### src/rtl/multicycle_ctrl.sv
// Main control FSM for the multicycle RISC-V core: sequences each instruction
// over several cycles, drives datapath selects/enables and counts retirements.
module multicycle_ctrl (
    input  logic        clk,
    input  logic        reset,
    input  logic [6:0]  op,
    input  logic        zero,
    input  logic        memReady,
    output logic        pcWrite,
    output logic        adrSrc,
    output logic        memWrite,
    output logic        irWrite,
    output logic        regWrite,
    output logic [1:0]  resultSrc,
    output logic [1:0]  aluSrcA,
    output logic [1:0]  aluSrcB,
    output logic [1:0]  aluOp,
    output logic        illegal,
    output logic [3:0]  state,
    output logic [31:0] retired
);

    typedef enum logic [3:0] {
        FETCH    = 4'd0,
        DECODE   = 4'd1,
        MEMADR   = 4'd2,
        MEMREAD  = 4'd3,
        MEMWB    = 4'd4,
        MEMWRITE = 4'd5,
        EXECUTER = 4'd6,
        EXECUTEI = 4'd7,
        ALUWB    = 4'd8,
        BEQ      = 4'd9,
        JAL      = 4'd10
    } state_t;

    localparam logic [6:0] OP_LW   = 7'b0000011;
    localparam logic [6:0] OP_SW   = 7'b0100011;
    localparam logic [6:0] OP_R    = 7'b0110011;
    localparam logic [6:0] OP_I    = 7'b0010011;
    localparam logic [6:0] OP_BEQ  = 7'b1100011;
    localparam logic [6:0] OP_JAL  = 7'b1101111;

    state_t      state_q, state_d;
    logic [31:0] retired_q, retired_d;
    logic        retire;
    logic        pc_we, ir_we, mem_we, reg_we, ill;

    always_comb begin
        state_d   = state_q;
        retire    = 1'b0;
        pc_we     = 1'b0;
        ir_we     = 1'b0;
        mem_we    = 1'b0;
        reg_we    = 1'b0;
        ill       = 1'b0;
        adrSrc    = 1'b0;
        resultSrc = 2'b00;
        aluSrcA   = 2'b00;
        aluSrcB   = 2'b00;
        aluOp     = 2'b00;
        case (state_q)
            FETCH: begin
                aluSrcB   = 2'b10;
                resultSrc = 2'b10;
                ir_we     = memReady;
                pc_we     = memReady;
                if (memReady) state_d = DECODE;
            end
            DECODE: begin
                aluSrcA = 2'b01;
                aluSrcB = 2'b01;
                case (op)
                    OP_LW, OP_SW: state_d = MEMADR;
                    OP_R:         state_d = EXECUTER;
                    OP_I:         state_d = EXECUTEI;
                    OP_BEQ:       state_d = BEQ;
                    OP_JAL:       state_d = JAL;
                    default: begin
                        state_d = FETCH;
                        ill     = 1'b1;
                    end
                endcase
            end
            MEMADR: begin
                aluSrcA = 2'b10;
                aluSrcB = 2'b01;
                state_d = (op == OP_LW) ? MEMREAD : MEMWRITE;
            end
            MEMREAD: begin
                adrSrc = 1'b1;
                if (memReady) state_d = MEMWB;
            end
            MEMWB: begin
                resultSrc = 2'b01;
                reg_we    = 1'b1;
                retire    = 1'b1;
                state_d   = FETCH;
            end
            MEMWRITE: begin
                adrSrc = 1'b1;
                mem_we = 1'b1;
                if (memReady) begin
                    retire  = 1'b1;
                    state_d = FETCH;
                end
            end
            EXECUTER: begin
                aluSrcA = 2'b10;
                aluOp   = 2'b10;
                state_d = ALUWB;
            end
            EXECUTEI: begin
                aluSrcA = 2'b10;
                aluSrcB = 2'b01;
                aluOp   = 2'b10;
                state_d = ALUWB;
            end
            ALUWB: begin
                reg_we  = 1'b1;
                retire  = 1'b1;
                state_d = FETCH;
            end
            BEQ: begin
                aluSrcA = 2'b10;
                aluOp   = 2'b01;
                pc_we   = zero;
                retire  = 1'b1;
                state_d = FETCH;
            end
            JAL: begin
                aluSrcA = 2'b01;
                aluSrcB = 2'b10;
                pc_we   = 1'b1;
                state_d = ALUWB;
            end
            default: state_d = FETCH;
        endcase
    end

    // Write strobes are masked by reset so an abandoned instruction writes nothing.
    assign pcWrite  = pc_we  & ~reset;
    assign irWrite  = ir_we  & ~reset;
    assign memWrite = mem_we & ~reset;
    assign regWrite = reg_we & ~reset;
    assign illegal  = ill    & ~reset;

    assign retired_d = retire ? retired_q + 32'd1 : retired_q;

    always_ff @(posedge clk) begin
        if (reset) begin
            state_q   <= FETCH;
            retired_q <= '0;
        end else begin
            state_q   <= state_d;
            retired_q <= retired_d;
        end
    end

    assign state   = state_q;
    assign retired = retired_q;

endmodule

### config.mk
export PLATFORM = asap7
export DESIGN_NAME = multicycle_ctrl
export DESIGN_NICKNAME = d
export VERILOG_FILES = /design/src/rtl/multicycle_ctrl.sv
export SDC_FILE = /design/constraint.sdc
export NUM_CORES = 1
export LEC_CHECK = 0
export ABC_AREA = 1
export BUFFER_PORTS_ARGS = -buffer_cell BUFx3_ASAP7_75t_R
export CORE_ASPECT_RATIO = 2
export CORE_MARGIN = 1
export CORE_UTILIZATION = 29
export CORNER = BC
export DETAILED_ROUTE_END_ITERATION = 10
export PLACE_DENSITY_LB_ADDON = 0.2
export SLEW_MARGIN = 20
export SYNTH_ARGS = -nofsm -noshare
export SYNTH_HDL_FRONTEND = slang
export SYNTH_SLANG_ARGS = --single-unit
### constraint.sdc
# times in ps, capacitances in fF
create_clock -name clk -period 430 [get_ports clk]
set_input_delay 86 -clock clk [delete_from_list [all_inputs] [get_ports clk]]
set_output_delay 86 -clock clk [all_outputs]
set_load 2 [all_outputs]
# Word level (Yosys, flattened, before mapping)
# Cells that the tools add are included.
dict set report word_totals {
  ff_bits 36
  in_bits 11
  out_inout_bits 50
}
dict set report classes {
  add_sub_neg 1
  n_eq_ne 19
  mux 19
  bitwise_logic 6
  n_reduce_logical 13
}
# operator n
set ops {}
lappend ops {{$add 32x1->32 const B} 1}
lappend ops {{$pmux 4 s6} 1}
lappend ops {{$pmux 4 s5} 1}
lappend ops {{$eq 4x3->1 const B} 4}
lappend ops {{$pmux 2 s2} 4}
lappend ops {{$eq 7x6->1 const B} 2}
lappend ops {{$eq 7x7->1 const B} 2}
lappend ops {{$eq 4x4->1 const B} 3}
lappend ops {{$mux 4} 3}
lappend ops {{$reduce_or 2->1} 6}
lappend ops {{$reduce_or 3->1} 3}
lappend ops {{$eq 4x2->1 const B} 2}
lappend ops {{$eq 7x2->1 const B} 1}
lappend ops {{$eq 7x5->1 const B} 1}
lappend ops {{$mux 1} 7}
lappend ops {{$ne 2x2->1 const B} 3}
lappend ops {{$reduce_or 6->1} 1}
lappend ops {{$and 1x1->1} 5}
lappend ops {{$eq 4x1->1 const B} 1}
lappend ops {{$logic_not 4->1} 1}
lappend ops {{$reduce_or 4->1} 1}
lappend ops {{$mux 3} 1}
lappend ops {{$pmux 1 s3} 1}
lappend ops {{$reduce_and 3->1} 1}
lappend ops {{other kinds (2)} 2}

# Logic depth before layout (Yosys ltp)
# Gate-level depths: netlist of the first run.
dict set report logic_depth {
  ltp_word 5
  mapped_depth 10
}

# Least setup slack after synthesis of the first run
# Ideal clock, no wire load.
dict set report synth_path {
  path_type {input to output}
  from {input port reset}
  to {output port illegal}
  arrival_time_ps 185.5
  required_time_ps 344.0
  slack_ps 158.5
  path_stages 4
  cell_sequence {BUFx2 INVx1 BUFx2 AND4x1}
}
dict set report synth_between {
  elab_chain_len 2
}
# element line
set synth_rtl {}
lappend synth_rtl {{from (decl)} 5} ;# input logic reset,
lappend synth_rtl {{$not 1->1} 146} ;# assign illegal = ill & ~reset;
lappend synth_rtl {{$and 1x1->1} 146}
lappend synth_rtl {{to (decl)} 18} ;# output logic illegal,
# Every way passes these cells.

# Worst setup path after layout of the first run
dict set report layout_path {
  from {input port reset}
  to {output port pcWrite}
}
dict set report layout_between {
  elab_chain_len 2
}
# element line
set layout_rtl {}
lappend layout_rtl {{$not 1->1} 142} ;# assign pcWrite = pc_we & ~reset;
lappend layout_rtl {{$and 1x1->1} 142}
lappend layout_rtl {{to (decl)} 9} ;# output logic pcWrite,
# Every way passes these cells.

==> results.cfg, run 1 <==
[status]
outcome = finished clean

[floorplanning]
die_w_um = 10.59
core-area_um2 = 145.1
rows = 63
start_util_pct = 29.50
die_h_um = 19.18
die_area_um2 = 203.1
io_pins = 61

[logic_synthesis]
synth_compound_area_share_pct = 17.61
synth_most_common_cell = NOR2x1
synth-main-ff-cell = DFFHQNx1
synthXorXnorAreaFrac_pct = 0.3747
synthSimpleGateAreaFrac_pct = 47.65
syn-num-nets = 395
synth_top_area_share_pct = 24.52
ys_seq_area_share_pct = 24.52
synth_common_cells = NOR2x1 (77), NAND2x1 (71), INVx1 (49), DFFHQNx1 (36), OAI21x1 (27)
yosysUniqueCellTypes = 29
yosys_register_bits = 36
synthCells = 384
yosys-top-cells-area = DFFHQNx1 (25%), NOR2x1 (16%), NAND2x1 (15%)
yosysTopAreaCell = DFFHQNx1
synth_comb_area_leader = simple AND/OR/NAND/NOR gates
yosys_warnings = 1
syn_avg_cell_area_um2 = 0.1115
synth_fa_ha_area_share_pct = 0
async_flop_share_pct = 0
syn_area_um2 = 42.81

[timing]
max_clock_freq_mhz = 3195
tightest_slew_ps = 108.1
clock-skew-final_ps = 2.611
hold_viol = 0
relSlewSlack_pct = 66.21
drv_slew = 0
post-route-min-period_ps = 313.0
post-route-period-util_pct = 72.79
rsz0062_at_grt = false
layout_setup_ws_ps = 117.0
finalSetupViolCount = 0
setup_tns_ps = 0

[clock_network]
cts.path.max_buffers = 2
cts_resized = 0
holdBufCountCts = 0
cts_tree = built
clock-root-buffer = BUFx4
numCtsBuffers = 5
clock-sinks = 36
clkTransAtPathRegs_ps = 19
clkLatencyLatePin_ps = 43
cts_max_level = 2
cts_setup_buffers = 0

[global_route]
grt_overflow = 0
grt_max_degree = 17
grt_pass1_wl_mm = 1.588
grt_pass1_vias = 3241
grt_usage_pct = 6.346

[worst_setup_path]
required_ps = 344
critPathTopFamily = buffers and inverters
max_stage_delay_ps = 50
worstPathCellList = BUFx3, INVx1, AND3x1, AO21x1, BUFx3
r2r_setup_slack_ps = 180
r2r-end = retired[24]
reg2reg_from = state[1]
crit_buf_inv = 3
crit_path_start_kind = primary input
worstPathMaxFanout = 16
path_common_cell = BUFx3
cp.arrival_ps = 227
ff2ff_path_depth = 7
cp_slowest_cell = INVx1
cp-end-kind = output port
crit_type = in -> out

[power_and_ir_drop]
pwr-share-seq_pct = 40.0
switchingPower_mw = 0.1395
p_comb_share_pct = 36.1
internal_power_mw = 0.2256
swShare_pct = 38.20
leakagePower_nw = 28.96
power_density_nw_per_um2 = 7160
power_frac_clock_pct = 23.9
power.ir.vdd_worst_mv = 2.163

[drt]
vias = 3085
postRouteAntennaNets = 0
totalWireLength_mm = 1.003
drt_iter0_drc = 19
firstDrtPassIters = 3
wire_per_inst_um = 1.782
vias_per_cell = 5.480
drc = 0

[run]
max-cap-violations = 0

[layout]
syn2layout_area_growth_pct = 19.14
n_fill_cell = 810
antenna_cells = 0
fin_nets = 447
drive_above_1_share_pct = 23.80

[placement]
hpwl_um = 862.3
gp_congestion = 0.5345
dp_slack_ps = 117.7
io_buffers = 60

[min_path]
hold-path-endpoint = retired[12]
hold_path_depth = 1
hp-class = reg -> reg
min_from = retired[12]
==> cell usage in the layout, fill, tap and decap left out, drive strengths merged <==
cell | synthesis | routed
NAND2 | 73 | 73
BUF | 16 | 68
NOR3 | 11 | 11
AO21 | 12 | 12
OA21 | 3 | 3
OR4 | 1 | 1
OR3 | 1 | 1
AOI21 | 17 | 17
DFFHQN | 36 | 36
OAI21 | 27 | 27
AND3 | 14 | 14
NOR2 | 82 | 82
AOI211 | 4 | 4
NAND3 | 5 | 5
AO221 | 1 | 1
AOI221 | 1 | 1
AND2 | 17 | 17
AND4 | 8 | 8
XOR2 | 1 | 1
INV | 54 | 55
==> metrics by stage <==
stage | power, mW | hold slack, ps | cells | cell area, um^2 | utilization [%]
floorplan | 0.2547 | 47.96 | 384 | 42.81 | -
global placement | 0.2842 | 48.14 | 555 | 50.18 | 34.58
detailed placement | 0.2837 | 48.20 | 555 | 50.18 | 34.58
CTS | 0.3686 | 48.48 | 563 | 51.00 | 35.14
global route | 0.3763 | 49.99 | 563 | 51.00 | 35.14
finish | 0.3651 | 47.60 | 563 | 51.00 | 35.14
==> cells by family after synthesis <==
group / count (synthesis)
simple gates: 212
buf+inv: 70
compound gates: 65
xor+xnor: 1
flops: 36
==> worst reg2reg max path, stage delays in order (launching register included) <==
cell and delay, ps:
DFFHQNx1 66, INVx8 17, NOR2x2 17, NAND2x2 20, OAI21x1 26, OAI21x1 58, NOR3x1 29, NOR2x1 10
==> power groups by stage <==
| stage | clock network (mW) | registers, mW | logic (mW) |
|---|---|---|---|
| floorplan | 0 | 0.145 | 0.110 |
| global placement | 0 | 0.151 | 0.133 |
| detailed placement | 0 | 0.151 | 0.132 |
| CTS | 0.0890 | 0.147 | 0.133 |
| global route | 0.0922 | 0.147 | 0.137 |
| finish | 0.0872 | 0.146 | 0.132 |
==> state kept, by name, summed over array words and instances (netlist names) <==
| signal | flops |
|---|---|
| state | 4 |
| retired | 32 |
==> worst max-delay path by stage <==
stage | cells past startpoint | start | endpoint
floorplan | 4 | reset | illegal
global placement | 5 | reset | pcWrite
detailed placement | 5 | reset | pcWrite
CTS | 5 | reset | pcWrite
global route | 5 | reset | pcWrite
finish | 5 | reset | pcWrite
==> cell type report <==
class	instances	area, um^2	area share (%)
clock buffers	7	0.7436	1.458
repair buffers	61	5.336	10.46
clock inverters	1	0.07290	0.1429
inverters	54	2.581	5.060
multi-input cells	278	28.10	55.09
well taps	126	3.674	7.204
flip-flops and latches	36	10.50	20.58
==> layer usage <==
layer | vias to the layer above | routed length [um] | global-route usage (%)
M6 | 0 | 0 | 0
M7 | - | 0 | 0
M1 | 1306 | - | -
M5 | 0 | 31 | 1.990
M4 | 29 | 48 | 1.966
M3 | 104 | 625 | 16.44
M2 | 1646 | 298 | 9.662
Note: power is estimated with default switching activity, not from simulation.
==> run 2, diff against run 1 <==
==> constraint.sdc (replaced) <==
# times in ps, capacitances in fF
create_clock -name clk -period 280 [get_ports clk]
set_input_delay 56 -clock clk [delete_from_list [all_inputs] [get_ports clk]]
set_output_delay 56 -clock clk [all_outputs]
set_load 2 [all_outputs]
==> run 2 against run 1 <==
  * Clock skew is 0.61 ps higher
  * Utilization is 0.48 points higher
  * Design area rose by 1.4%
  * Clock power is 120% higher
  * Hold slack worse by 9.0 ps
  * Global-route usage grew 0.21 points
  * Sequential share of layout area shrank 0.28 points
  * Via count fell by 0.29%
  * Non-clock buffer count grew 3
  * Register-to-register slack got worse by 130 ps
  * Final cell count increased by 0.53%
  * Critical path type is now reg -> out
==> results.cfg, run 2 (synthesized netlist as in run 1, its figures left out) <==
[drt]
postRouteAntennaNets = 0
wire_per_inst_um = 1.827
vias_per_cell = 5.435
drc = 0
firstDrtPassIters = 4
totalWireLength_mm = 1.034
drt_iter0_drc = 47
vias = 3076

[timing]
relSlewSlack_pct = 78.38
hold_viol = 0
tightest_slew_ps = 69.20
rsz0062_at_grt = false
max_clock_freq_mhz = 3722
setup_tns_ps = 0
drv_slew = 0
post-route-period-util_pct = 95.96
clock-skew-final_ps = 3.217
finalSetupViolCount = 0
post-route-min-period_ps = 268.7

[layout]
drive_above_1_share_pct = 24.32
final_common_cell = NOR2x1
syn2layout_area_growth_pct = 20.78
largest_reg_flops = 32
finalNonFillerCells = 566
fin_nets = 450
final_cell_mix = NOR2x1 (77), NAND2x1 (71), BUFx3 (64)
antenna_cells = 0

[clock_network]
holdBufCountCts = 0
cts_tree = built
clock-root-buffer = BUFx4
cts_setup_buffers = 0
clock-sinks = 36
clkLatencyLatePin_ps = 43
cts.path.max_buffers = 2
cts_max_level = 2
clkTransAtPathRegs_ps = 18
numCtsBuffers = 5
cts_resized = 0

[worst_setup_path]
worstPathCellList = INVx8, NOR2x2, NAND2x2, INVx4, AO21x1, AO21x1, BUFx3
max_stage_delay_ps = 65
worstPathMaxFanout = 6
crit_type = reg -> out
cp.arrival_ps = 213
crit_path_start_kind = register
required_ps = 224
cp-end-kind = output port
cp_slowest_cell = DFFHQNx1
ff2ff_path_depth = 8
path_common_cell = AO21x1

[floorplanning]
die_area_um2 = 203.1
die_h_um = 19.18
die_w_um = 10.59
start_util_pct = 29.50
core-area_um2 = 145.1
rows = 63
io_pins = 61

[placement]
place_inst = 558
hpwl_um = 899.3
gp_congestion = 0.5693
io_buffers = 60

[run]
max-cap-violations = 0

[global_route]
grt_usage_pct = 6.554
grt_pass1_vias = 3191
grt_overflow = 0
grt_pass1_wl_mm = 1.621
grt_max_degree = 17

[power_and_ir_drop]
power_density_nw_per_um2 = 11950
leakagePower_nw = 29.75
power.ir.vdd_worst_mv = 3.462
total_power_mw = 0.6180

[status]
outcome = finished clean

[min_path]
hold_path_depth = 4
hp-class = in -> reg
-- run 2: worst paths after layout --
kind / slack, ps / to / start
max: 11 / pcWrite / state[1]
min: 39 / state[0] / op[5]
max reg2reg: 46 / retired[7] / state[1]
min reg2reg: 48 / retired[13] / retired[13]
-- run 2: through the flow --
stage          setup WS (ps)  hold WS, ps  instance area (um^2)  util [%]
2_1_floorplan          66.00        47.96                 42.81         -
3_3_place_gp           49.85        48.10                 50.45     34.76
3_5_place_dp           46.34        48.07                 50.45     34.76
4_1_cts                10.92        37.45                 51.70     35.62
5_1_grt                4.112        37.78                 51.70     35.62
6_report               11.32        38.58                 51.70     35.62
-- run 2: final cells by class --
| type | count | area, um^2 |
|---|---|---|
| clock inverters | 1 | 0.07290 |
| clock buffers | 7 | 1.181 |
| repair buffers | 64 | 5.599 |
| fillers | 801 | 93.43 |
| inverters | 54 | 2.581 |
| multi-input cells | 278 | 28.10 |
| well taps | 126 | 3.674 |
| flip-flops and latches | 36 | 10.50 |
-- run 2: report_power, final --
part / internal, mW / switching, mW / leakage [nW] / total, mW
logic: 0.0800 / 0.123 / 22.7 / 0.203
registers: 0.205 / 0.0181 / 5.93 / 0.223
clock network: 0.116 / 0.0759 / 1.11 / 0.192
-- run 2: worst max-delay path, delay by kind of cell (launching register included) --
| kind | cells | cell delay, ps |
|---|---|---|
| flip-flops | 1 | 65 |
| buffers and inverters | 3 | 36 |
| AO/OA/AOI/OAI | 2 | 31 |
| AND/OR/NAND/NOR | 2 | 36 |
-- run 2: layer usage --
layer  up-vias  global-route usage [%]  share of wire, %  routed length [um]
M1        1312                       -                 -                   -
M2        1630                   9.755                29                 296
M3         105                   17.43                63                 652
M4          29                   1.886               5.2                  54
M5           0                   1.850               2.9                  30
M6           0                       0                 0                   0
M7           -                       0                 0                   0
==> run 3, diff against run 2 <==
--- a/config.mk
+++ b/config.mk
@@ -5,15 +5,13 @@
 export SDC_FILE = /design/constraint.sdc
 export NUM_CORES = 1
 export LEC_CHECK = 0
-export ABC_AREA = 1
+export ABC_AREA = 0
 export BUFFER_PORTS_ARGS = -buffer_cell BUFx3_ASAP7_75t_R
 export CORE_ASPECT_RATIO = 2
-export CORE_MARGIN = 1
 export CORE_UTILIZATION = 29
 export CORNER = BC
 export DETAILED_ROUTE_END_ITERATION = 10
 export PLACE_DENSITY_LB_ADDON = 0.2
-export SLEW_MARGIN = 20
 export SYNTH_ARGS = -nofsm -noshare
 export SYNTH_HDL_FRONTEND = slang
 export SYNTH_SLANG_ARGS = --single-unit
==> run 3 against run 2 <==
  * Clock skew decreased by 1.1 ps
  * Hold slack got worse by 15 ps
  * Critical path type unchanged
  * Area after synthesis fell by 22%
  * Highest routed layer unchanged
  * Clock-buffer cell count rose by 1
  * Largest cell class unchanged
  * Flip-flop and latch count unchanged
  * Fmax grew 1.4%
  * Critical path depth is 1 lower
  * Global-route usage shrank 0.34 points
  * Utilization is 1.7 points higher
  * Critical endpoint is now illegal
  * Worst setup slack better by 3.6 ps
  * Non-clock buffer count rose by 2
  * Largest power group is now combinational cells
  * Power rose by 1.8%
==> results.cfg, run 3 <==
[timing]
relSlewSlack_pct = 77.47
post-route-period-util_pct = 94.67
post-route-min-period_ps = 265.1
finalSetupViolCount = 0
max_clock_freq_mhz = 3772
rsz0062_at_grt = false
hold_viol = 0
clock-skew-final_ps = 2.144
drv_slew = 0
setup_tns_ps = 0
tightest_slew_ps = 72.09

[worst_setup_path]
crit_type = reg -> out
r2r_setup_slack_ps = 51
cp-end-kind = output port
cp.arrival_ps = 209
crit_path_start_kind = register
r2r-end = retired[31]
worstPathMaxFanout = 10
required_ps = 224
ff2ff_path_depth = 6
reg2reg_from = state[3]

[drt]
totalWireLength_um = 809
drt_iter0_drc = 40
firstDrtPassIters = 4
vias_per_cell = 5.769
postRouteAntennaNets = 0
drc = 0
vias = 2642
wire_per_inst_um = 1.766

[power_and_ir_drop]
switchingPower_mw = 0.2089
power_density_nw_per_um2 = 15030
p_comb_share_pct = 44.6
internal_power_mw = 0.4201
power.ir.vdd_worst_mv = 2.456
leakagePower_nw = 27.35
pwr-share-seq_pct = 35.3
power_frac_clock_pct = 20.1
swShare_pct = 33.22

[logic_synthesis]
synth_comb_area_leader = simple AND/OR/NAND/NOR gates
synth_most_common_cell = INVx1
yosys_register_bits = 36
async_flop_share_pct = 0
yosysTopAreaCell = DFFHQNx1
yosysUniqueCellTypes = 27
syn-num-nets = 302
synth-main-ff-cell = DFFHQNx1
syn_avg_cell_area_um2 = 0.1151
synth_compound_area_share_pct = 12.76
ys_seq_area_share_pct = 31.35
synth_fa_ha_area_share_pct = 0
yosys-top-cells-area = DFFHQNx1 (31%), AND3x1 (9.4%), OR3x1 (8.1%)
synth_top_area_share_pct = 31.35
synth_common_cells = INVx1 (44), AND3x1 (36), DFFHQNx1 (36), OR3x1 (31), AND2x2 (19)
syn_area_um2 = 33.49
yosys_warnings = 1
synthCells = 291
synthSimpleGateAreaFrac_pct = 39.40
synthXorXnorAreaFrac_pct = 6.226

[placement]
place_inst = 450
io_buffers = 60
gp_congestion = 0.5383
hpwl_um = 657.8

[layout]
syn2layout_area_growth_pct = 24.99
final_cell_mix = BUFx3 (66), INVx1 (44), AND3x1 (36)
antenna_cells = 0
finalNonFillerCells = 458
largest_reg_flops = 32
drive_above_1_share_pct = 35.63
final_util_pct = 37.29
fin_nets = 358
final_common_cell = BUFx3

[floorplanning]
die_area_um2 = 165.0
io_pins = 61
core-area_um2 = 112.3
rows = 55
start_util_pct = 29.83
die_h_um = 17.20
die_w_um = 9.598

[min_path]
min_from = reset
hold_path_depth = 2
hold-path-endpoint = retired[1]
hp-class = in -> reg

[global_route]
grt_overflow = 0
grt_pass1_vias = 2685
grt_usage_pct = 6.213
grt_max_degree = 35
grt_pass1_wl_mm = 1.287

[clock_network]
cts_resized = 0
clkTransAtPathRegs_ps = 16
holdBufCountCts = 0
numCtsBuffers = 5
cts_setup_buffers = 0
cts_max_level = 2
cts_tree = built
cts.path.max_buffers = 2
clock-root-buffer = BUFx4
clkLatencyLatePin_ps = 42
clock-sinks = 36

[run]
max-cap-violations = 0

[status]
outcome = finished clean
[run 3: changes by cell type after synthesis, moves of 6 or more]
cell     delta
OR4x1      +16
AOI21x1    -16
NAND2x1    -59
AND3x1     +23
NOR2x1     -71
OR5x1       +9
AND4x1      -6
XNOR2x2    +12
OR3x1      +30
OAI21x1    -14
OR2x2       +6
NOR3x1      -8
[run 3: layer usage]
metal	track usage, %	routed length (um)
M2	10.16	251
M3	15.24	479
M4	2.041	50
M5	2.096	28
M6	0	0
M7	0	0
[run 3: critical path, cell delays in order, from the launching register on]
cell and delay (ps):
DFFHQNx2 61, AND2x2 24, AND3x1 26, INVx1 8
OR4x1 26, INVx1 7, BUFx3 13
[run 3: per-stage QoR]
| stage | power (mW) | hold slack, ps | worst slack, ps | instance area, um^2 |
|---|---|---|---|---|
| after floorplan | 0.4286 | 46.89 | 65.11 | 33.49 |
| after global placement | 0.5125 | 49.01 | 40.38 | 41.07 |
| after detailed placement | 0.5114 | 50.13 | 38.39 | 41.07 |
| after CTS | 0.6345 | 22.31 | 2.560 | 41.84 |
| after global routing | 0.6512 | 21.03 | 7.131 | 41.86 |
| final | 0.6291 | 23.48 | 14.91 | 41.86 |
[run 3: cells by family (layout without fill, tap and decap cells)]
logic type | count (synthesis) | count (layout)
compound gates | 38 | 38
simple gates | 142 | 142
buf+inv | 62 | 119
flops | 36 | 36
xor+xnor | 13 | 13
[run 3: final cells by class]
type                       count  area, um^2
multi-input combinational    193       19.55
inverter                      45       2.041
timing repair buffer          66       5.774
sequential                    36       10.51
tap                          110       3.208
clock buffer                   8      0.7727
fill                         620       70.41
[run 3: power by group through the flow]
stage / Sequential, mW / Combinational (mW) / Clock [mW]
2_1_floorplan: 0.227 / 0.201 / 0
3_5_place_dp: 0.229 / 0.282 / 0
5_1_grt: 0.223 / 0.293 / 0.135
6_report: 0.222 / 0.281 / 0.126
3_3_place_gp: 0.229 / 0.283 / 0
4_1_cts: 0.222 / 0.283 / 0.129
[run 3: how the worst max path moves through the flow]
| stage | depth (start not counted) | end | from | slack [ps] |
|---|---|---|---|---|
| 2_1_floorplan | 6 | illegal | state[2] | 65 |
| 3_3_place_gp | 7 | retired[29] | memReady | 40 |
| 3_5_place_dp | 6 | retired[29] | state[3] | 38 |
| 4_1_cts | 6 | illegal | state[3] | 3 |
| 5_1_grt | 6 | illegal | state[3] | 7 |
| 6_report | 6 | illegal | state[3] | 15 |
